This run uses the ASAP7 PDK with modified .lib files. The gates' delay, capacitance and power values were changed, so the results differ from those of the original ASAP7. The other PDK files (.lef, .gds, wire RC) are unchanged.

--- config.mk ---
export PLATFORM = asap7
export DESIGN_NAME = bit_count_launcher
export DESIGN_NICKNAME = d
export VERILOG_FILES = /design/src/rtl/bit_count_launcher.sv
export SDC_FILE = /design/constraint.sdc
export NUM_CORES = 1
export LEC_CHECK = 0
export ABC_AREA = 1
export BC_NLDM_LIB_FILES = /design/modified/asap7sc7p5t_AO_RVT_FF_nldm_211120.lib /design/modified/asap7sc7p5t_INVBUF_RVT_FF_nldm_220122.lib /design/modified/asap7sc7p5t_OA_RVT_FF_nldm_211120.lib /design/modified/asap7sc7p5t_SIMPLE_RVT_FF_nldm_211120.lib /design/modified/asap7sc7p5t_SEQ_RVT_FF_nldm_220123.lib
export CAP_MARGIN = 20
export CELL_PAD_IN_SITES_DETAIL_PLACEMENT = 2
export CELL_PAD_IN_SITES_GLOBAL_PLACEMENT = 2
export CORE_MARGIN = 2.5
export CORE_UTILIZATION = 42
export CORNER = BC
export CTS_CLUSTER_DIAMETER = 20
export CTS_CLUSTER_SIZE = 16
export DETAILED_ROUTE_END_ITERATION = 6
export DONT_BUFFER_PORTS = 1
export GPL_TIMING_DRIVEN = 0
export PLACE_DENSITY = 0.91
export SLEW_MARGIN = 20
export SYNTH_ARGS = -nofsm -noshare
export SYNTH_HDL_FRONTEND = slang
export SYNTH_SLANG_ARGS = --single-unit
--- constraint.sdc ---
# times in ps, capacitances in fF
create_clock -name CLK100MHZ -period 160 [get_ports CLK100MHZ]
set_input_delay 0 -clock CLK100MHZ [delete_from_list [all_inputs] [get_ports CLK100MHZ]]
set_output_delay 0 -clock CLK100MHZ [all_outputs]
set_load 10 [all_outputs]
--- src/rtl/bit_count_launcher.sv ---
// Pushbutton-launched handshake to a slow-clock bit counter: debounced go,
// stale-done rejection, timeout abort and a long command-low release window.
module bit_count_launcher #(
  parameter int unsigned DEBOUNCE_CYCLES = 1_000_000,
  parameter int unsigned TIMEOUT_CYCLES  = 1_000_000_000,
  parameter int unsigned HOLD_CYCLES     = 250_000_000
) (
  input  logic       CLK100MHZ,
  input  logic       CPU_RESETN,
  input  logic       btn_go,
  input  logic [3:0] sw_data,
  input  logic       done,
  input  logic [2:0] ones_in,
  output logic       command,
  output logic [3:0] dataA,
  output logic [2:0] result,
  output logic       result_valid,
  output logic       err_timeout,
  output logic       busy,
  output logic [2:0] state_out
);

  localparam int DB_W = $clog2(DEBOUNCE_CYCLES + 1);
  localparam int TO_W = $clog2(TIMEOUT_CYCLES + 1);
  localparam int HD_W = $clog2(HOLD_CYCLES + 1);

  typedef enum logic [2:0] {
    S_IDLE = 3'd0,
    S_ARM  = 3'd1,
    S_WAIT = 3'd2,
    S_REL  = 3'd3
  } state_t;

  logic            btn_s1_q, btn_s1_d, btn_s2_q, btn_s2_d;
  logic            done_s1_q, done_s1_d, done_s2_q, done_s2_d;
  logic            btn_db_q, btn_db_d, btn_db_prev_q, btn_db_prev_d;
  logic [DB_W-1:0] db_cnt_q, db_cnt_d;
  state_t          state_q, state_d;
  logic [TO_W-1:0] tmr_q, tmr_d;
  logic [HD_W-1:0] hold_q, hold_d;
  logic [3:0]      dataA_q, dataA_d;
  logic [2:0]      result_q, result_d;
  logic            result_valid_q, result_valid_d;
  logic            err_timeout_q, err_timeout_d;
  logic            go_pulse, done_sync, tmo;

  always_ff @(posedge CLK100MHZ) begin
    if (!CPU_RESETN) begin
      btn_s1_q       <= 1'b0;
      btn_s2_q       <= 1'b0;
      done_s1_q      <= 1'b0;
      done_s2_q      <= 1'b0;
      btn_db_q       <= 1'b0;
      btn_db_prev_q  <= 1'b0;
      db_cnt_q       <= '0;
      state_q        <= S_IDLE;
      tmr_q          <= '0;
      hold_q         <= '0;
      dataA_q        <= '0;
      result_q       <= '0;
      result_valid_q <= 1'b0;
      err_timeout_q  <= 1'b0;
    end else begin
      btn_s1_q       <= btn_s1_d;
      btn_s2_q       <= btn_s2_d;
      done_s1_q      <= done_s1_d;
      done_s2_q      <= done_s2_d;
      btn_db_q       <= btn_db_d;
      btn_db_prev_q  <= btn_db_prev_d;
      db_cnt_q       <= db_cnt_d;
      state_q        <= state_d;
      tmr_q          <= tmr_d;
      hold_q         <= hold_d;
      dataA_q        <= dataA_d;
      result_q       <= result_d;
      result_valid_q <= result_valid_d;
      err_timeout_q  <= err_timeout_d;
    end
  end

  // Synchronizers and debounce: the count only survives an unbroken mismatch run.
  always_comb begin
    btn_s1_d      = btn_go;
    btn_s2_d      = btn_s1_q;
    done_s1_d     = done;
    done_s2_d     = done_s1_q;
    btn_db_d      = btn_db_q;
    db_cnt_d      = '0;
    btn_db_prev_d = btn_db_q;
    if (btn_s2_q != btn_db_q) begin
      if (db_cnt_q >= DB_W'(DEBOUNCE_CYCLES - 1)) btn_db_d = btn_s2_q;
      else                                        db_cnt_d = db_cnt_q + DB_W'(1);
    end
  end

  assign go_pulse  = btn_db_q & ~btn_db_prev_q;
  assign done_sync = done_s2_q;
  assign tmo       = (tmr_q >= TO_W'(TIMEOUT_CYCLES - 1));

  always_comb begin
    state_d        = state_q;
    tmr_d          = tmr_q;
    hold_d         = hold_q;
    dataA_d        = dataA_q;
    result_d       = result_q;
    result_valid_d = result_valid_q;
    err_timeout_d  = err_timeout_q;
    command        = 1'b0;
    busy           = 1'b1;
    case (state_q)
      S_IDLE: begin
        busy = 1'b0;
        if (go_pulse) begin
          dataA_d        = sw_data;
          result_valid_d = 1'b0;
          err_timeout_d  = 1'b0;
          tmr_d          = '0;
          state_d        = S_ARM;
        end
      end
      S_ARM: begin
        command = 1'b1;
        tmr_d   = tmr_q + TO_W'(1);
        // Wait for done to drop so a leftover done=1 is never captured.
        if (!done_sync) begin
          state_d = S_WAIT;
        end else if (tmo) begin
          err_timeout_d = 1'b1;
          hold_d        = '0;
          state_d       = S_REL;
        end
      end
      S_WAIT: begin
        command = 1'b1;
        tmr_d   = tmr_q + TO_W'(1);
        if (done_sync) begin
          result_d       = ones_in;
          result_valid_d = 1'b1;
          err_timeout_d  = 1'b0;
          hold_d         = '0;
          state_d        = S_REL;
        end else if (tmo) begin
          err_timeout_d = 1'b1;
          hold_d        = '0;
          state_d       = S_REL;
        end
      end
      S_REL: begin
        if (hold_q >= HD_W'(HOLD_CYCLES - 1)) state_d = S_IDLE;
        else                                  hold_d  = hold_q + HD_W'(1);
      end
      default: state_d = S_IDLE;
    endcase
  end

  assign dataA        = dataA_q;
  assign result       = result_q;
  assign result_valid = result_valid_q;
  assign err_timeout  = err_timeout_q;
  assign state_out    = state_q;

endmodule

--- asap7_excerpts/config.mk ---
# Excerpt of asap7/config.mk
# The design's config.mk overrides what is set with ?=.
export DONT_USE_CELLS          = *x1p*_ASAP7* *xp*_ASAP7*
export DONT_USE_CELLS          += SDF* ICG*
export IO_PLACER_H             ?= M4
export IO_PLACER_V             ?= M5
export PLACE_DENSITY ?= 0.60
export MIN_ROUTING_LAYER       ?= M2
export MIN_CLK_ROUTING_LAYER   ?= M4
export MAX_ROUTING_LAYER       ?= M7
--- asap7_excerpts/tech.lef ---
# Excerpt of asap7/lef/asap7_tech_1x_201209.lef
LAYER M1
  TYPE ROUTING ;
  DIRECTION VERTICAL ;
  PITCH 0.036 ;
  WIDTH 0.018 ;
END M1
LAYER M2
  TYPE ROUTING ;
  DIRECTION HORIZONTAL ;
  WIDTH 0.018 ;
  PITCH 0.045 0.036 ;
END M2
LAYER M3
  TYPE ROUTING ;
  DIRECTION VERTICAL ;
  PITCH 0.036 ;
  WIDTH 0.018 ;
END M3
LAYER M4
  TYPE ROUTING ;
  DIRECTION HORIZONTAL ;
  PITCH 0.048 ;
  WIDTH 0.024 ;
END M4
LAYER M5
  TYPE ROUTING ;
  DIRECTION VERTICAL ;
  PITCH 0.048 ;
  WIDTH 0.024 ;
END M5
LAYER M6
  TYPE ROUTING ;
  DIRECTION HORIZONTAL ;
  PITCH 0.064 ;
  WIDTH 0.032 ;
END M6
LAYER M7
  TYPE ROUTING ;
  DIRECTION VERTICAL ;
  PITCH 0.064 ;
  WIDTH 0.032 ;
  TYPE ROUTING ;
  DIRECTION VERTICAL ;
END M7
# Excerpt of asap7/lef/asap7sc7p5t_28_R_1x_220121a.lef
SITE asap7sc7p5t
  CLASS CORE ;
  SIZE 0.054 BY 0.270 ;
END asap7sc7p5t
--- asap7_excerpts/setRC.tcl ---
# Excerpt of asap7/setRC.tcl
# Resistance in kohm and capacitance in fF, per um of wire. Final timing uses extracted values instead.
set_layer_rc -layer M2 -resistance 4.62311E-02 -capacitance 1.84542E-01
set_layer_rc -layer M3 -resistance 3.63251E-02 -capacitance 1.53955E-01
set_layer_rc -layer M4 -resistance 2.03083E-02 -capacitance 1.89434E-01
set_layer_rc -layer M5 -resistance 1.93005E-02 -capacitance 1.71593E-01
set_layer_rc -layer M6 -resistance 1.18619E-02 -capacitance 1.76146E-01
set_layer_rc -layer M7 -resistance 1.25311E-02 -capacitance 1.47030E-01
set_wire_rc -signal -resistance 3.23151E-02 -capacitance 1.73323E-01
set_wire_rc -clock -resistance 5.13971E-02 -capacitance 1.44549E-01
--- asap7_excerpts/modified/cells.lib ---
/* modified .lib (not the original values) */
/* An excerpt, not the whole library; the values are the modified ones that the flow read. It holds,
   for a selection of cell families, the type with the most instances after synthesis of the first
   run. Some cells of the worst setup path after synthesis of the first run are included. Some of
   that path's arcs have their delay table, with only the index points near the path's slews and
   loads. Further tables are examples, with their first few index points only. Units and nominal
   conditions, the same in each file, are given once. Other cells, attributes and tables are
   omitted. */
/* /design/modified/asap7sc7p5t_AO_RVT_FF_nldm_211120.lib (modified) */
library (asap7sc7p5t_AO_RVT_FF_nldm_211120) {
  delay_model : table_lookup;
  capacitive_load_unit (1,ff);
  leakage_power_unit : "1pW";
  time_unit : "1ps";
  voltage_unit : "1V";
  input_threshold_pct_fall : 50;
  input_threshold_pct_rise : 50;
  nom_voltage : 0.77;
  output_threshold_pct_fall : 50;
  output_threshold_pct_rise : 50;
  slew_lower_threshold_pct_fall : 10;
  slew_lower_threshold_pct_rise : 10;
  slew_upper_threshold_pct_fall : 90;
  slew_upper_threshold_pct_rise : 90;
  lu_table_template (delay_template_7x7_x1) {
    variable_1 : input_net_transition;
    variable_2 : total_output_net_capacitance;
  }
  power_lut_template (power_template_7x7_x1) {
    variable_1 : input_transition_time;
    variable_2 : total_output_net_capacitance;
  }
  cell (AOI21x1_ASAP7_75t_R) {
    area : 0.11664;
    leakage_power () {
      value : 222.988;
    }
    pin (Y) {
      direction : output;
      function : "(!A1 * !B) + (!A2 * !B)";
      max_capacitance : 23.04;
      timing () {
        related_pin : "A1";
        timing_sense : negative_unate;
        timing_type : combinational;
        cell_rise (delay_template_7x7_x1) {
          index_1 ("5, 10");
          index_2 ("0.36, 0.72");
          values ( \
            "3.81961, 4.4828", \
            "4.42134, 5.1586" \
          );
        }
      }
      internal_power () {
        related_pin : "B";
        when : "(!A1 * !A2)";
        rise_power (power_template_7x7_x1) {
          index_1 ("5, 10, 20");
          index_2 ("0.36, 0.72, 1.44");
          values ( \
            "0.412496, 0.418569, 0.424881", \
            "0.405554, 0.408923, 0.414867", \
            "0.410945, 0.412151, 0.414313" \
          );
        }
      }
    }
    pin (A1) {
      direction : input;
      capacitance : 1.26459;
      rise_capacitance : 1.24775;
      fall_capacitance : 1.26459;
    }
    pin (A2) {
      direction : input;
      capacitance : 1.11157;
      rise_capacitance : 1.11062;
      fall_capacitance : 1.11157;
    }
    pin (B) {
      direction : input;
      capacitance : 1.26645;
      rise_capacitance : 1.26645;
      fall_capacitance : 1.26391;
    }
  }
}
/* /design/modified/asap7sc7p5t_INVBUF_RVT_FF_nldm_220122.lib (modified) */
library (asap7sc7p5t_INVBUF_RVT_FF_nldm_211120) {
  lu_table_template (delay_template_7x7_x1) {
    variable_1 : input_net_transition;
    variable_2 : total_output_net_capacitance;
  }
  cell (BUFx2_ASAP7_75t_R) {
    area : 0.0729;
    leakage_power () {
      value : 240.931;
    }
    pin (Y) {
      direction : output;
      function : "A";
      max_capacitance : 92.16;
    }
    pin (A) {
      direction : input;
      capacitance : 0.536649;
      rise_capacitance : 0.536649;
      fall_capacitance : 0.536337;
    }
  }
  cell (BUFx3_ASAP7_75t_R) {
    area : 0.08748;
    pin (Y) {
      direction : output;
      function : "A";
      max_capacitance : 92.16;
      timing () {
        related_pin : "A";
        timing_sense : positive_unate;
        timing_type : combinational;
        cell_rise (delay_template_7x7_x1) {
          index_1 ("5, 10");
          index_2 ("5.76, 11.52");
          values ( \
            "14.39, 19.12", \
            "15.7213, 20.4446" \
          );
        }
      }
    }
    pin (A) {
      direction : input;
      capacitance : 0.644967;
      rise_capacitance : 0.64483;
      fall_capacitance : 0.644967;
    }
  }
  cell (INVx1_ASAP7_75t_R) {
    area : 0.04374;
    leakage_power () {
      value : 45.3365;
    }
    pin (Y) {
      direction : output;
      function : "!A";
      max_capacitance : 46.08;
    }
    pin (A) {
      direction : input;
      capacitance : 0.683716;
      rise_capacitance : 0.683678;
      fall_capacitance : 0.683716;
    }
  }
  cell (INVx2_ASAP7_75t_R) {
    area : 0.05832;
    pin (Y) {
      direction : output;
      function : "!A";
      max_capacitance : 92.16;
      timing () {
        related_pin : "A";
        timing_sense : negative_unate;
        timing_type : combinational;
        cell_rise (delay_template_7x7_x1) {
          index_1 ("5, 10, 20");
          index_2 ("11.52, 23.04");
          values ( \
            "9.68882, 17.7445", \
            "10.5809, 18.6148", \
            "12.4385, 20.429" \
          );
        }
      }
    }
    pin (A) {
      direction : input;
      capacitance : 1.32045;
      rise_capacitance : 1.31949;
      fall_capacitance : 1.32045;
    }
  }
}
/* /design/modified/asap7sc7p5t_OA_RVT_FF_nldm_211120.lib (modified) */
library (asap7sc7p5t_OA_RVT_FF_nldm_211120) {
  lu_table_template (delay_template_7x7_x1) {
    variable_1 : input_net_transition;
    variable_2 : total_output_net_capacitance;
  }
  cell (OA21x2_ASAP7_75t_R) {
    area : 0.10206;
    leakage_power () {
      value : 233.234;
    }
    pin (Y) {
      direction : output;
      function : "(A1 * B) + (A2 * B)";
      max_capacitance : 92.16;
      timing () {
        related_pin : "A2";
        timing_sense : positive_unate;
        timing_type : combinational;
        cell_rise (delay_template_7x7_x1) {
          index_1 ("5, 10, 20, 40");
          index_2 ("1.44, 2.88");
          values ( \
            "11.4107, 13.3153", \
            "12.4444, 14.3487", \
            "14.4891, 16.3884", \
            "17.2865, 19.2353" \
          );
        }
      }
    }
    pin (A1) {
      direction : input;
      capacitance : 0.717294;
      rise_capacitance : 0.707739;
      fall_capacitance : 0.717294;
    }
    pin (A2) {
      direction : input;
      capacitance : 0.752248;
      rise_capacitance : 0.752248;
      fall_capacitance : 0.752168;
    }
    pin (B) {
      direction : input;
      capacitance : 0.738132;
      rise_capacitance : 0.738132;
      fall_capacitance : 0.729932;
    }
  }
}
/* /design/modified/asap7sc7p5t_SIMPLE_RVT_FF_nldm_211120.lib (modified) */
library (asap7sc7p5t_SIMPLE_RVT_FF_nldm_250407) {
  lu_table_template (delay_template_7x7) {
    variable_1 : input_net_transition;
    variable_2 : total_output_net_capacitance;
  }
  power_lut_template (power_template_7x7) {
    variable_1 : input_transition_time;
    variable_2 : total_output_net_capacitance;
  }
  cell (AND3x1_ASAP7_75t_R) {
    area : 0.08748;
    cell_leakage_power : 149.599;
    leakage_power () {
      value : 149.599;
    }
    pin (Y) {
      direction : output;
      function : "(A * B * C)";
      max_capacitance : 46.08;
    }
    pin (A) {
      direction : input;
      capacitance : 0.614123;
      rise_capacitance : 0.613277;
      fall_capacitance : 0.614123;
    }
    pin (B) {
      direction : input;
      capacitance : 0.5757;
      rise_capacitance : 0.5757;
      fall_capacitance : 0.565199;
    }
    pin (C) {
      direction : input;
      capacitance : 0.606692;
      rise_capacitance : 0.606692;
      fall_capacitance : 0.595469;
    }
  }
  cell (AND5x1_ASAP7_75t_R) {
    area : 0.11664;
    pin (Y) {
      direction : output;
      function : "(A * B * C * D * E)";
      max_capacitance : 368.64;
      timing () {
        related_pin : "B";
        timing_sense : positive_unate;
        timing_type : combinational;
        cell_rise (delay_template_7x7) {
          index_1 ("20, 40, 80");
          index_2 ("5.76, 11.52");
          values ( \
            "29.5609, 40.3963", \
            "32.0492, 42.9302", \
            "35.4666, 46.5355" \
          );
        }
      }
    }
    pin (A) {
      direction : input;
      capacitance : 0.531834;
      rise_capacitance : 0.530079;
      fall_capacitance : 0.531834;
    }
    pin (B) {
      direction : input;
      capacitance : 0.489777;
      rise_capacitance : 0.489777;
      fall_capacitance : 0.480254;
    }
    pin (C) {
      direction : input;
      capacitance : 0.488448;
      rise_capacitance : 0.488448;
      fall_capacitance : 0.478076;
    }
    pin (D) {
      direction : input;
      capacitance : 0.488146;
      rise_capacitance : 0.488146;
      fall_capacitance : 0.477205;
    }
    pin (E) {
      direction : input;
      capacitance : 0.526781;
      rise_capacitance : 0.526781;
      fall_capacitance : 0.515023;
    }
  }
  cell (NAND2x1_ASAP7_75t_R) {
    area : 0.08748;
    cell_leakage_power : 108.804;
    leakage_power () {
      value : 108.804;
    }
    pin (Y) {
      direction : output;
      function : "(!A) + (!B)";
      max_capacitance : 46.08;
      timing () {
        related_pin : "A";
        timing_sense : negative_unate;
        timing_type : combinational;
        cell_rise (delay_template_7x7) {
          index_1 ("5, 10, 20");
          index_2 ("0.72, 1.44");
          values ( \
            "6.2815, 7.90333", \
            "7.60912, 9.24064", \
            "9.95838, 11.8996" \
          );
        }
      }
    }
    pin (A) {
      direction : input;
      capacitance : 1.18688;
      rise_capacitance : 1.18688;
      fall_capacitance : 1.14984;
    }
    pin (B) {
      direction : input;
      capacitance : 1.1886;
      rise_capacitance : 1.18683;
      fall_capacitance : 1.1886;
    }
  }
  cell (NOR2x1_ASAP7_75t_R) {
    area : 0.08748;
    cell_leakage_power : 67.8919;
    leakage_power () {
      value : 67.8919;
    }
    pin (Y) {
      direction : output;
      function : "(!A * !B)";
      max_capacitance : 46.08;
      timing () {
        related_pin : "B";
        timing_sense : negative_unate;
        timing_type : combinational;
        cell_fall (delay_template_7x7) {
          index_1 ("20, 40");
          index_2 ("1.44, 2.88");
          values ( \
            "6.97017, 9.52228", \
            "8.85531, 12.2045" \
          );
        }
      }
      internal_power () {
        related_pin : "B";
        rise_power (power_template_7x7) {
          index_1 ("5, 10");
          index_2 ("0.72, 1.44");
          values ( \
            "0.536155, 0.548545", \
            "0.522379, 0.532654" \
          );
        }
      }
    }
    pin (A) {
      direction : input;
      capacitance : 1.23107;
      rise_capacitance : 1.18961;
      fall_capacitance : 1.23107;
    }
    pin (B) {
      direction : input;
      capacitance : 1.24773;
      rise_capacitance : 1.24773;
      fall_capacitance : 1.24552;
    }
  }
  cell (OR2x2_ASAP7_75t_R) {
    area : 0.08748;
    cell_leakage_power : 227.482;
    leakage_power () {
      value : 227.482;
    }
    pin (Y) {
      direction : output;
      function : "(A) + (B)";
      max_capacitance : 92.16;
      timing () {
        related_pin : "A";
        timing_sense : positive_unate;
        timing_type : combinational;
        cell_rise (delay_template_7x7) {
          index_1 ("5, 10");
          index_2 ("1.44, 2.88");
          values ( \
            "12.5697, 14.6423", \
            "13.9431, 16.0104" \
          );
        }
      }
    }
    pin (A) {
      direction : input;
      capacitance : 0.568378;
      rise_capacitance : 0.555896;
      fall_capacitance : 0.568378;
    }
    pin (B) {
      direction : input;
      capacitance : 0.566322;
      rise_capacitance : 0.566322;
      fall_capacitance : 0.565756;
    }
  }
  cell (TIELOx1_ASAP7_75t_R) {
    area : 0.04374;
    cell_leakage_power : 3.18297;
    leakage_power () {
      value : 3.18297;
    }
    pin (L) {
      direction : output;
      function : "0";
    }
  }
  cell (XOR2x2_ASAP7_75t_R) {
    area : 0.16038;
    cell_leakage_power : 296.514;
    leakage_power () {
      value : 296.514;
    }
    pin (Y) {
      direction : output;
      function : "(A * !B) + (!A * B)";
      max_capacitance : 92.16;
      timing () {
        related_pin : "A";
        timing_sense : non_unate;
        timing_type : combinational;
        cell_rise (delay_template_7x7) {
          index_1 ("5, 10");
          index_2 ("1.44, 2.88");
          values ( \
            "12.909, 14.3537", \
            "13.729, 15.176" \
          );
        }
      }
    }
    pin (A) {
      direction : input;
      capacitance : 1.2647;
      rise_capacitance : 1.16677;
      fall_capacitance : 1.2647;
    }
    pin (B) {
      direction : input;
      capacitance : 1.37381;
      rise_capacitance : 1.37381;
      fall_capacitance : 1.3655;
    }
  }
}
/* /design/modified/asap7sc7p5t_SEQ_RVT_FF_nldm_220123.lib (modified) */
library (asap7sc7p5t_SEQ_RVT_FF_nldm_220123) {
  lu_table_template (delay_template_7x7) {
    variable_1 : input_net_transition;
    variable_2 : total_output_net_capacitance;
  }
  power_lut_template (passive_power_template_7x1) {
    variable_1 : input_transition_time;
  }
  cell (DFFHQNx1_ASAP7_75t_R) {
    area : 0.2916;
    leakage_power () {
      value : 215.498;
    }
    pin (QN) {
      direction : output;
      function : "IQN";
      max_capacitance : 46.08;
      timing () {
        related_pin : "CLK";
        timing_sense : non_unate;
        timing_type : rising_edge;
        cell_fall (delay_template_7x7) {
          index_1 ("5, 10");
          index_2 ("0.72, 1.44");
          values ( \
            "19.0104, 21.1155", \
            "19.9101, 22.0171" \
          );
        }
      }
    }
    pin (CLK) {
      direction : input;
      capacitance : 0.459369;
      rise_capacitance : 0.455355;
      fall_capacitance : 0.459369;
      internal_power () {
        when : "(!D * !QN)";
        fall_power (passive_power_template_7x1) {
          index_1 ("5, 10");
          values ( \
            "0.58395, 0.579237" \
          );
        }
      }
    }
    pin (D) {
      direction : input;
      capacitance : 0.546788;
      rise_capacitance : 0.546788;
      fall_capacitance : 0.544945;
    }
    ff (IQN,IQNN) {
      clocked_on : "CLK";
      next_state : "!D";
    }
  }
}
# results with the modified .lib
# == Word-level counts from Yosys, hierarchy flattened ==
# Cells that the tools add are included.
# classes
addsub,3
reduce_logical,15
order_cmp,3
mux,22
n_bitwise,4
n_eq_ne,9
# ops
cell,n
28-bit two-way mux,4
28-bit case mux with 3 select lines,1
30-bit case mux with 2 select lines,1
30-bit by 1-bit adder with 30-bit output (second input constant),1
30-bit greater-or-equal comparator (second input constant),1
30-bit two-way mux,1
28-bit by 1-bit adder with 28-bit output (second input constant),1
28-bit greater-or-equal comparator (second input constant),1
20-bit by 1-bit adder with 20-bit output (second input constant),1
20-bit greater-or-equal comparator (second input constant),1
3-bit two-way mux,5
3-bit case mux with 4 select lines,1
2-bit != test (second input constant),5
2-bit AND reduction,5
3-bit AND reduction,3
1-bit two-way mux,7
3-bit by 2-bit == test with 1-bit output (second input constant),2
3-bit nonzero test,2
2-bit nonzero test,2
3-bit by 1-bit == test with 1-bit output (second input constant),1
3-bit logical NOT,1
1-bit inverter,3
1-bit case mux with 3 select lines,1
3-bit OR reduction,1
other kinds (4),4
# totals
out_inout_bits,14
word_cells,70
inputBits,11
regBits,96

# == Logic depth before layout (Yosys ltp) ==
# Gate-level depths: netlist of the first run.
# depth
depth_word,4
ltp_mapped,13
depth_no_buf,13

# == Worst setup path before layout of the first run ==
# Ideal clock, no wire load.
# synth_timing
kind,register to register
from,"register state_q[0], in the netlist state_out[0]"
to,register tmr_q[11]
t_required_ps,151.2
path_buffers,2
setup_time_ps,8.8
t_arrival_ps,142.3
synth_period_minus_slack_ps,151.0
stages_incl_launch_ff,10
setup_slack_ps,9.0
cell_sequence,DFFHQNx1 BUFx3 INVx2 NOR2x1 INVx1 NOR2x1 NOR2x1 BUFx3 AND5x1 OA21x2
# synth_between
elab_chain_len,4
elab_cells_between_ends,8
cone_classes,3 x eq/ne; 1 x mux; 4 x reduce/logical
# synth_rtl
element,line,source
from (decl),38,"state_t state_q, state_d;"
from (signal assigned),71,state_q <= state_d;
3-bit by 2-bit == test with 1-bit output / 3-bit by 1-bit == test with 1-bit output (equally long branches),110,case (state_q)
2-bit OR reduction (no line),n/a,
2-bit nonzero test (no line),n/a,
2-bit AND reduction (no line),n/a,
to (signal assigned),72,tmr_q <= tmr_d;
to (decl),39,"logic [TO_W-1:0] tmr_q, tmr_d;"
# Several ways; a longest one is shown, not always the timed one.
# A chain may end at the register's enable or synchronous reset.

# == Worst setup path in the final report of the first run ==
# layout_timing
from,register hold_q[17]
to,register hold_q[3]
# layout_between
elab_chain_len,3
# layout_rtl
element,line,source
from (decl),40,"logic [HD_W-1:0] hold_q, hold_d;"
from (signal assigned),73,hold_q <= hold_d;
28-bit greater-or-equal comparator,149,if (hold_q >= HD_W'(HOLD_CYCLES - 1)) state_d = S_IDLE;
2-bit != test (no line),n/a,
3-bit AND reduction (no line),n/a,
# No other way between the ends.

# == Cells and area after synthesis of the first run, for the excerpt's cell types ==
# synth_cell_usage
cell_type,n,area_um2
INVx1,125,5.468
NOR2x1,114,9.973
DFFHQNx1,95,27.702
AND3x1,65,5.686
NAND2x1,62,5.424
AOI21x1,56,6.532
OA21x2,37,3.776
BUFx2,17,1.239
XOR2x2,16,2.566
BUFx3,7,0.612
OR2x2,5,0.437
INVx2,5,0.292
AND5x1,4,0.467
TIELOx1,1,0.044
other types (22),150,18.312
all cells,759,88.530

# == Cell delays on the worst setup path before layout of the first run ==
# Ideal clock, no wire load.
# synth_launch
kind,register to register
launch_clock_arrival_ps,0.0
# synth_path_arcs
cell_type,arc,edge_in_out,input_transition_ps,fanout,output_load_fF,arc_delay_ps,t_out_ps
DFFHQNx1,CLK to QN,rise to fall,0.0,1,0.64,17.9,17.9
BUFx3,A to Y,fall to fall,7.3,5,5.56,15.2,33.1
INVx2,A to Y,fall to rise,11.1,3,12.43,11.4,44.5
NOR2x1,B to Y,rise to fall,20.3,2,1.87,7.8,52.3
INVx1,A to Y,fall to rise,10.5,3,11.99,19.4,71.7
NOR2x1,B to Y,rise to fall,38.4,2,1.89,9.7,81.4
NOR2x1,B to Y,fall to rise,11.3,3,1.87,6.7,88.1
BUFx3,A to Y,rise to rise,9.5,10,10.95,19.9,107.9
AND5x1,B to Y,rise to rise,22.1,2,1.86,22.5,130.4
OA21x2,A2 to Y,rise to rise,12.8,1,0.55,11.8,142.3
# synth_capture
t_arrival_ps,142.3
t_required_ps,151.2
setup_slack_ps,9.0

# results with the modified .lib
==> metrics, run 1 <==
M3 routed WL=1412 um; design area=98.71 sq um; CP endpoint kind=register; Initial Util=0.4275; Syn-to-layout area delta=11.50%; Worst Tran Pin Value=50.03 ps; mapped cell area=88.53 sq um; Remaining DRCs=0; Critical R2R Launch=hold_q[17]; Distinct cells, synth=36; vias=6569; wire length of the first global-routing pass=3584 um; setup TNS=-0.08775 ps; Max-Cap Viols=0; Gate Count Post-Synth=759; CP Data Required Time=197 ps; Die Y=19.52 um; worst setup margin=-0.08775 ps; Register-to-Register Path Depth=11; CP max FO=10; CTS Buf Count=9; crit path DAT=198 ps; Starting DRT DRC Count=70; M2 Routed Length=875 um; Hold Crit Class=input port to register; Synth area leader=DFFHQNx1; min Tclk post-route=160.1 ps; Max IR drop VDD=7.426 mV; detailed placer's ending HPWL=1519 um; Seq/Total Area, Yosys=0.3129; CP peak stage delay=24 ps; Power Density=19650 nW/um^2; clock sink count=95; worst hold path stage count=6; wire length per cell=2.590 um; Synth Warn #=1; final hold vios=0; total gr overflow=0; Clock Path Buffers=2; status=finished, violations left; slew margin rel.=0.8436; Slowest-stage cell, CP=DFFHQNx1; Post-Syn Nets=770; CTS tree=done; antenna cells=0; latest clock arrival within the worst-skew pair=47 ps; clk slew on worst S/H paths=26 ps; vias per cell=7.011; Die Wd=19.52 um; startpoint types=register; final setup fails=1; Die Area=381.0 sq um; # nets final=837; placer congestion estimate=0.5520; # rows=53; Core Area=207.1 sq um; number of global-route vias before repair=6763; GRT Resource Usage Total=0.07189; fraction of layout cells with a size suffix above 1=0.2696; final worst-path cycle share=1.001; Fmax=6.247 GHz; flops & latches, synth=95; syn avg cell area=0.1166 sq um; worst-path cell chain=BUFx6f -> NOR2x2 -> AND3x1 -> NAND2x1 -> OAI21x1 -> AOI21x1 -> OAI21x1 -> BUFx12 -> BUFx12f -> NAND2x1 -> AOI21x1; PortBufs=0; number of nets with antenna violations after routing=0; Async SR Flop Fraction=0; Layout Skew=6.221 ps; hold path startpoint=CPU_RESETN; H-Tree Depth=3; Synth top area share=0.3129; Pleak=128.6 nW; failing checks=setup timing; post-detailed-routing wire length=2427 um; routed length on M4=99 um; beginning of the critical path=hold_q[17]; Clock Tree Root=BUFx4; Top Ports=25; Cell Area, Placed=91.62 sq um; largest net degree at the start of global routing=19; Synth Flop Type=DFFHQNx1; Slew Limit Fails=0; Initial DRT Pass Iterations=4; Setup CP Type=register to register; synth top area cells=DFFHQNx1 (31%), NOR2x1 (11%), AOI21x1 (7.4%)
[synth_stat cells (2+ instances only)]
| cell | n |
|---|---|
| INVx1 | 125 |
| NOR2x1 | 114 |
| DFFHQNx1 | 95 |
| AND3x1 | 65 |
| NAND2x1 | 62 |
| AOI21x1 | 56 |
| OA21x2 | 37 |
| AO21x1 | 30 |
| AND2x2 | 24 |
| BUFx2 | 17 |
| OAI21x1 | 16 |
| XOR2x2 | 16 |
| AOI22x1 | 11 |
| AND4x1 | 10 |
| OA211x2 | 10 |
| NOR3x1 | 9 |
| AOI211x1 | 8 |
| BUFx3 | 7 |
| INVx2 | 5 |
| OR2x2 | 5 |
| AND5x1 | 4 |
| AO22x1 | 4 |
| BUFx6f | 4 |
| AO32x1 | 3 |
| BUFx12f | 3 |
| NAND2x2 | 3 |
| NOR2x2 | 3 |
| AO31x2 | 2 |
| AOI221x1 | 2 |
| OAI22x1 | 2 |
| XNOR2x2 | 2 |
[path summary, 6_finish.rpt]
check	end	slack, ps
worst max register to register	hold_q[3]	-0.09
worst max-delay path	hold_q[3]	-0.09
worst min register to register	db_cnt_q[19]	22
worst min-delay path	hold_q[2]	2
[where the power goes]
group | switching, mW | internal [mW] | total [mW]
Clock | 0.358 | 0.252 | 0.610
Combinational | 0.368 | 0.221 | 0.589
Sequential | 0.0122 | 0.728 | 0.740
[cells in the final DEF, fill, tap and decap left out, drive strengths merged, types with 11 or more instances in the layout]
cell    count
AO21       30
XOR2       16
BUF        98
DFFHQN     95
NAND2      65
AND2       24
AOI21      56
OA21       37
INV       134
OAI21      16
NOR2      117
AOI22      11
AND3       65
[cell type report]
cell class	count	area (sq um)
inverters	130	5.817
fillers	1352	108.4
flip-flops and latches	95	27.77
plain buffers	32	3.426
tie cells	1	0.04374
repair buffers	56	4.345
clock buffers	10	1.239
well taps	106	3.091
multi-input cells	501	51.92
clock inverters	6	1.050
[registers in the layout (all words and copies together), names as in the netlist]
signal and flops:
btn_s2_q 1, state_out 2, result_valid 1, btn_db_prev_q 1
err_timeout 1, tmr_q 30, done_s2_q 1, db_cnt_q 20
btn_s1_q 1, result 3, hold_q 28, done_s1_q 1
dataA 4, btn_db_prev_d 1
[kinds of logic (layout without fill, tap and decap cells)]
family                 count (synthesis)  count (layout)  synth area share
XOR/XNOR                              18              18           0.03261
AO/OA/AOI/OAI                        182             182            0.2390
buffers and inverters                162             234            0.1028
other                                  1               1         0.0004941
AND/OR/NAND/NOR                      301             301            0.3123
flip-flops                            95              95            0.3129
[worst max-delay path: cells and delay by family, from the launching register on]
family | cells | cell delay (ps)
buffers and inverters | 3 | 49
AND/OR/NAND/NOR | 4 | 37
flip-flops | 1 | 24
AO/OA/AOI/OAI | 4 | 33
[routing by layer]
layer | part of all wire | GRT usage | vias to the layer above
M1 | - | - | 2591
M2 | 0.36 | 0.1419 | 3713
M3 | 0.58 | 0.1737 | 218
M4 | 0.041 | 0.01101 | 47
M5 | 0.016 | 0.01472 | 0
M6 | 0 | 0 | 0
M7 | 0 | 0 | -
[timing repair]
item,in CTS,in global routing
setup endpoints to repair,2,23
endpoints found under the hold margin,93,0
setup buffers,0,10
pin swaps,0,3
resized for setup,5,13
cloned,1,0
hold buffers,45,0
[metrics by stage]
stage                       util  power (mW)  setup WS (ps)  cells  hold slack (ps)
after floorplan                -       1.227          8.966    759            2.090
after global placement    0.4424       1.287        -0.6821    865            2.378
after detailed placement  0.4424       1.293         -2.552    865            2.379
after CTS                 0.4701       1.904          3.610    927           0.8225
after global routing      0.4766       1.987         -3.415    937            1.410
final                     0.4766       1.940       -0.08775    937            2.320
(Power assumes the default switching activity.)
==> run 2, diff against run 1 <==
--- a/config.mk
+++ b/config.mk
@@ -11,14 +11,14 @@
 export CELL_PAD_IN_SITES_DETAIL_PLACEMENT = 2
 export CELL_PAD_IN_SITES_GLOBAL_PLACEMENT = 2
 export CORE_MARGIN = 2.5
-export CORE_UTILIZATION = 42
+export CORE_UTILIZATION = 26
 export CORNER = BC
 export CTS_CLUSTER_DIAMETER = 20
 export CTS_CLUSTER_SIZE = 16
 export DETAILED_ROUTE_END_ITERATION = 6
 export DONT_BUFFER_PORTS = 1
-export GPL_TIMING_DRIVEN = 0
-export PLACE_DENSITY = 0.91
+export GPL_TIMING_DRIVEN = 1
+export PLACE_DENSITY = 0.65
 export SLEW_MARGIN = 20
 export SYNTH_ARGS = -nofsm -noshare
 export SYNTH_HDL_FRONTEND = slang
# results with the modified .lib
==> run 2 against run 1 <==
The run now ends clean. Utilization decreased by 18 points. Via count decreased by 8.1%. First-iteration DRC count increased by 29%. Sequential cell count unchanged. Sequential share of layout area increased by 0.17 points. Fmax increased by 6.6%. Cell area decreased by 0.87%. Routed wire length decreased by 19%. Global-route usage decreased by 2.8 points. Clock skew decreased by 2.4 ps. Critical path depth decreased by 1.
==> metrics, run 2 (synthesized netlist as in run 1, its figures left out) <==
Clock Tree Root=BUFx4; CTS tree=done; status=finished clean; reg2reg end=hold_q[7]; Setup CP Type=register to register; M2 usage=0.09886 (-0.04306); Clock Path Buffers=2 (unchanged); Die Wd=23.45 um (+20%); pre-CTS setup slack=7.682 ps (+10.23 ps); Max IR drop VDD=4.619 mV (-38%); Tot Pwr=1.913 mW (-1.4%); # rows=67 (+26%); biggest regs=tmr_q: 30 flops, hold_q: 28 flops, db_cnt_q: 20 flops; detailed placer's ending HPWL=1449 um (-4.6%); # nets final=825 (-1.4%); post-detailed-routing wire length=1959 um (-19%); Fillers=1825 (+35%); switching pwr=0.7039 mW (-4.7%); Net Sw Frac=0.3680 (-0.01284); antenna cells=0 (unchanged); number of nets with antenna violations after routing=0 (unchanged); Die Y=23.45 um (+20%); commonest non-fill, non-tap cell in the layout=INVx1; multi-input logic area=51.69 sq um (-0.45%); final worst-path cycle share=0.9384 (-0.06213); H-Tree Depth=3 (unchanged); slew margin rel.=0.6918 (-0.1519); Initial DRT Pass Iterations=3 (-1); Max-Cap Viols=0 (unchanged); hold path startpoint=done; worst setup margin=9.853 ps (+9.940 ps); most frequent CP cell=AOI21x1; Slew Limit Fails=0 (unchanged); Initial Util=0.2658 (-0.1617); final setup fails=0 (-1); PortBufs=0 (unchanged); final hold vios=0 (unchanged); CP endpoint kind=register; Top Ports=25 (unchanged); CP max FO=10 (unchanged); design area=97.85 sq um (-0.87%); Hold Crit Class=input port to register; Post CTS Setup Buffer Count=0 (unchanged); total gr overflow=0 (unchanged); CP Data Required Time=200 ps (+3 ps); CP peak stage delay=29 ps (+4 ps); wire length of the first global-routing pass=3153 um (-12%); clk slew on worst S/H paths=22 ps (-4 ps); fraction of layout cells with a size suffix above 1=0.2442 (-0.02535); M4 GRT Util=0.01077 (-0.0002410); RSZ-0062 raised after global routing=no; Fmax=6.660 GHz (+6.6%); flip-flop count of the largest register after layout=30 (unchanged); Register-to-Register Path Depth=10 (-1); clock sink count=95 (unchanged); latest clock arrival within the worst-skew pair=46 ps (about the same); min Tclk post-route=150.1 ps (-9.940 ps); most frequent cells in the layout=INVx1 (125), NOR2x1 (114), DFFHQNx1 (95); largest net degree at the start of global routing=33 (+14); Layout Skew=3.857 ps (-2.364 ps); vias per cell=6.338 (-9.6%); Top reg by flops=tmr_q; WP buf/inv=2 (-1); CTS Buf Count=9 (unchanged); worst hold path stage count=6 (unchanged); Starting DRT DRC Count=90 (+29%); GRT M3 Usage=0.09025 (-0.08340); r2r setup slk=10 ps (+10 ps); Worst Hold Path EP=done_s1_q; register area=27.70 sq um (-0.26%); number of global-route vias before repair=6129 (-9.4%); clock share of power=0.333 (+0.018); Slowest-stage cell, CP=DFFHQNx1; Int Power=1.209 mW (+0.66%); startpoint types=register; Die Area=550.0 sq um (+44%); Cell Area, Placed=92.19 sq um (+0.62%); global route hottest layer=M2; combinational share of power=0.279 (-0.025); crit path DAT=190 ps (-7 ps); Power Density=19550 nW/um^2 (-0.52%); wire length per cell=2.056 um (-21%); Core Area=333.1 sq um (+61%); worst-path cell chain=NOR2x1 -> NAND2x1 -> INVx1 -> AOI21x1 -> OAI21x1 -> AOI21x1 -> OAI21x1 -> BUFx4f -> OR2x2 -> AOI21x1; Pleak=120.3 nW (-6.5%); placer congestion estimate=0.5272 (-4.5%); Remaining DRCs=0 (unchanged); vias=6040 (-8.1%); Critical R2R Launch=hold_q[1]; CP top delay family=simple AND/OR/NAND/NOR gates; setup TNS=0 ps (+0.08775 ps); Worst Tran Pin Value=98.63 ps (+48.59 ps); GRT Resource Usage Total=0.04376 (-0.02813); sequential share of power=0.388 (+0.007); Syn-to-layout area delta=10.52%
-- run 2: worst max path at each step --
stage	start	endpoint	slack, ps	cells after the start
detailed placement	tmr_q[0]	tmr_q[27]	8	9
CTS	hold_q[1]	hold_q[7]	7	10
finish	hold_q[1]	hold_q[7]	10	10
floorplan	state_out[0]	tmr_q[11]	9	9
global route	hold_q[0]	hold_q[7]	2	10
global placement	tmr_q[0]	tmr_q[14]	10	9
-- run 2: final cells by class --
cell class	count	share of cell area
tap	134	0.03993
inverter	130	0.05886
multi-input combinational	501	0.5282
tie	1	0.0004470
timing repair buffer	76	0.06467
clock inverter	5	0.01028
sequential	95	0.2831
clock buffer	11	0.01445
-- run 2: tightest hold or removal path, stage by stage --
cell,delay (ps)
BUFx2,9
BUFx2,10
BUFx2,10
AND2x2,8
BUFx2,10
BUFx2,10
-- run 2: metal layers --
layer | up-vias | wire length (um)
M1 | 2567 | -
M2 | 3353 | 889
M3 | 85 | 975
M4 | 35 | 53
M5 | 0 | 41
M6 | 0 | 0
M7 | - | 0
-- run 2: through the flow --
stage | utilization | hold slack (ps) | instances
after global routing | 0.2937 | 0.7629 | 953
final | 0.2937 | 4.457 | 953
after floorplan | - | 2.090 | 759
after CTS | 0.2936 | 1.217 | 953
after detailed placement | 0.2768 | 2.273 | 893
after global placement | 0.2768 | 2.344 | 893
-- run 2: timing repair --
| item | 4_1_cts | 5_1_grt |
|---|---|---|
| endpoints found under the hold margin | 38 | 0 |
| hold buffers | 44 | 0 |
| endpoints found under the setup margin | 0 | 1 |
| resized for setup | 0 | 1 |
-- run 2: power groups by stage --
stage	sequential, mW	clock [mW]	combinational [mW]
after global placement	0.772	0	0.509
after floorplan	0.766	0	0.461
final	0.742	0.637	0.533
after detailed placement	0.772	0	0.510
after global routing	0.743	0.681	0.558
after CTS	0.743	0.653	0.539
==> run 3, diff against run 2 <==
--- a/config.mk
+++ b/config.mk
@@ -5,7 +5,6 @@
 export SDC_FILE = /design/constraint.sdc
 export NUM_CORES = 1
 export LEC_CHECK = 0
-export ABC_AREA = 1
 export BC_NLDM_LIB_FILES = /design/modified/asap7sc7p5t_AO_RVT_FF_nldm_211120.lib /design/modified/asap7sc7p5t_INVBUF_RVT_FF_nldm_220122.lib /design/modified/asap7sc7p5t_OA_RVT_FF_nldm_211120.lib /design/modified/asap7sc7p5t_SIMPLE_RVT_FF_nldm_211120.lib /design/modified/asap7sc7p5t_SEQ_RVT_FF_nldm_220123.lib
 export CAP_MARGIN = 20
 export CELL_PAD_IN_SITES_DETAIL_PLACEMENT = 2
@@ -18,7 +17,7 @@
 export DETAILED_ROUTE_END_ITERATION = 6
 export DONT_BUFFER_PORTS = 1
 export GPL_TIMING_DRIVEN = 1
-export PLACE_DENSITY = 0.65
+export PLACE_DENSITY = 0.64
 export SLEW_MARGIN = 20
 export SYNTH_ARGS = -nofsm -noshare
 export SYNTH_HDL_FRONTEND = slang
# results with the modified .lib
==> run 3 against run 2 <==
The flow now finishes with violations (hold timing, setup timing). Global-route usage up 0.93 points. Count of clock-buffer cells in the layout fell by 2. Clock power fell by 9.9%. Die area shrank 14%. Critical path type unchanged. Area after synthesis is 17% lower. Fmax is 23% lower. Via count grew 4.9%. First-iteration DRC count up 39%. Worst setup slack worse by 44 ps. Sequential cell count unchanged. Non-clock buffer count is 168 higher. Utilization increased by 6.5 points.
==> metrics, run 3 <==
crit path DAT=234 ps (+44 ps); syn avg cell area=0.1235 sq um (+5.9%); Synth top cells by count=DFFHQNx1 (95), INVx1 (58), OR3x1 (50); clock sink count=95 (unchanged); Slew Limit Fails=0 (unchanged); Int Power=0.9357 mW (-23%); GRT Resource Usage Total=0.05304 (+0.009283); worst setup margin=-33.81 ps (-43.67 ps); Synth Warn #=1 (unchanged); Hold Crit Class=input port to register; # rows=61 (-9.0%); biggest regs=tmr_q: 30 flops, hold_q: 28 flops, db_cnt_q: 20 flops; Setup CP Type=register to register; switching pwr=0.3969 mW (-44%); Slowest-stage cell, CP=OR5x1; mapped cell area=73.48 sq um (-17%); Initial DRT Pass Iterations=4 (+1); fraction of layout cells with a size suffix above 1=0.4799 (+0.2357); Distinct cells, synth=34 (-5.6%); Top reg by flops=tmr_q; Top Ports=25 (unchanged); Synth Flop Type=DFFHQNx1; Die Wd=21.81 um (-7.0%); RSZ-0062 raised after global routing=yes; Net Sw Frac=0.2978 (-0.07022); Fillers=1610 (-12%); Power Density=13480 nW/um^2 (-31%); Register-to-Register Path Depth=7 (-3); Max-Cap Viols=0 (unchanged); Post-Syn Nets=606 (-21%); number of global-route vias before repair=6541 (+6.7%); Initial Util=0.2665 (+0.0007559); flip-flop count of the largest register after layout=30 (unchanged); Hold WS=-41.92 ps (-46.38 ps); Layout Skew=4.495 ps (+0.6382 ps); commonest non-fill, non-tap cell in the layout=BUFx3; number of nets with antenna violations after routing=0 (unchanged); Die Area=475.7 sq um (-14%); Fmax=5.160 GHz (-23%); final setup fails=55 (+55); Async SR Flop Fraction=0 (unchanged); H-Tree Depth=3 (unchanged); # nets final=825 (unchanged); Seq/Total Area, Yosys=0.3770 (+0.06407); status=finished, violations left; Cell Area, Placed=86.23 sq um (-6.5%); largest net degree at the start of global routing=58 (+76%); Synth area leader=DFFHQNx1; Pleak=181.8 nW (+51%); wire length per cell=2.247 um (+9.3%); PortBufs=0 (unchanged); detailed placer's ending HPWL=1412 um (-2.5%); most frequent CP cell=OR5x1; M3 routed WL=1118 um (+15%); total gr overflow=0 (unchanged); Core Area=275.7 sq um (-17%); antenna cells=0 (unchanged); Syn-to-layout area delta=34.52%; vias=6333 (+4.9%); synth top area cells=DFFHQNx1 (38%), OR3x1 (6.0%), AO21x1 (5.0%); worst hold path stage count=1 (-5); clk slew on worst S/H paths=22 ps (about the same); Max IR drop VDD=4.790 mV (+3.7%); Worst Tran Pin Value=43.92 ps (-54.71 ps); failing checks=hold timing, setup timing; CTS tree=done; combinational share of power=0.034 (-0.245); final worst-path cycle share=1.211 (+0.2729); pre-CTS setup slack=-47.78 ps (-55.47 ps); cell with the most instances after synthesis=DFFHQNx1; CP max FO=2 (-8); min Tclk post-route=193.8 ps (+43.67 ps); routed length on M4=118 um (+120%); Gate Count Post-Synth=595 (-22%); wire length of the first global-routing pass=3302 um (+4.7%); Remaining DRCs=0 (unchanged); CP peak stage delay=33 ps (+4 ps); latest clock arrival within the worst-skew pair=46 ps (about the same); vias per cell=6.730 (+6.2%); CP endpoint kind=register; sequential share of power=0.535 (+0.147); CTS Buf Count=9 (unchanged); CP Data Required Time=200 ps (about the same); Clock Tree Root=BUFx4; final hold vios=67 (+67); post-detailed-routing wire length=2114 um (+7.9%); Clock Path Buffers=2 (unchanged); M2 Routed Length=837 um (-5.8%); design area=98.85 sq um (+1.0%); Synth top area share=0.3770 (+0.06407); most frequent cells in the layout=BUFx3 (138), DFFHQNx1 (93), BUFx2 (84); clock share of power=0.431 (+0.098); hold_buf cts=84 (+91%); Die Y=21.81 um (-7.0%); slew margin rel.=0.8627 (+0.1710); flops & latches, synth=95 (unchanged); Starting DRT DRC Count=125 (+39%); DR top layer=M5; startpoint types=register; worst-path cell chain=OR5x1 -> OR5x1 -> OR5x2 -> OR3x2 -> OR4x1 -> XOR2x2 -> AND3x2; placer congestion estimate=0.5292 (+0.38%)
-- run 3: kinds of logic (layout without fill, tap and decap cells) --
family | Yosys count | count (layout) | share of synthesized area
and+or+nand+nor | 243 | 244 | 0.3040
AOI/OAI and AO/OA | 151 | 152 | 0.2242
buffers and inverters | 96 | 318 | 0.07460
DFF | 95 | 95 | 0.3770
xor gates and xnor gates | 9 | 9 | 0.01964
other | 1 | 1 | 0.0005952
-- run 3: per-stage QoR --
| step | instances | TNS [ps] | utilization | total power, mW |
|---|---|---|---|---|
| final | 941 | -923.9 | 0.3585 | 1.333 |
| after CTS | 928 | -934.4 | 0.3526 | 1.335 |
| after global placement | 810 | -983.3 | 0.3127 | 0.7620 |
| after global routing | 941 | -1120 | 0.3585 | 1.367 |
| after detailed placement | 810 | -1127 | 0.3127 | 0.7621 |
| after floorplan | 595 | -970.7 | - | 0.7685 |
-- run 3: final cells by class --
cell class | instances | area (sq um) | area share
multi-input cells | 405 | 41.20 | 0.4168
well taps | 122 | 3.558 | 0.03599
tie cells | 1 | 0.04374 | 0.0004425
clock buffers | 9 | 0.9185 | 0.009292
repair buffers | 244 | 21.37 | 0.2162
inverters | 58 | 2.537 | 0.02566
clock inverters | 7 | 1.487 | 0.01504
flip-flops and latches | 95 | 27.73 | 0.2805
-- run 3: path summary, 6_finish.rpt --
path,from,endpoint,slack (ps)
worst max-delay path,tmr_q[4],tmr_q[27],-34
worst min-delay path,CPU_RESETN,hold_q[13],-42
worst max register to register,tmr_q[4],tmr_q[27],-34
worst min register to register,btn_s1_q,btn_s2_q,21
-- run 3: per-layer routing --
layer,up-vias,global-route usage
M1,2549,-
M2,3547,0.1098
M3,202,0.1161
M4,35,0.01668
M5,0,0.01235
M6,0,0
M7,-,0
-- run 3: worst max-delay path, delay by kind of cell, from the launching register on --
family / cells / cell delay (ps)
AND/OR/NAND/NOR: 6 / 152
flip-flops: 1 / 23
XOR/XNOR: 1 / 13
-- run 3: power groups by stage --
| stage | Combinational [mW] | Clock (mW) | Sequential [mW] |
|---|---|---|---|
| after floorplan | 0.0258 | 0 | 0.743 |
| after global placement | 0.0196 | 0 | 0.742 |
| after detailed placement | 0.0196 | 0 | 0.743 |
| after CTS | 0.0437 | 0.578 | 0.713 |
| after global routing | 0.0469 | 0.607 | 0.713 |
| final | 0.0453 | 0.574 | 0.713 |
-- run 3: what timing repair did --
action,4_1_cts,5_1_grt
endpoints found under the setup margin,68,68
pin swaps,54,38
gates cloned,2,0
resized for setup,19,20
setup buffers,16,17
hold endpoints to repair,87,67
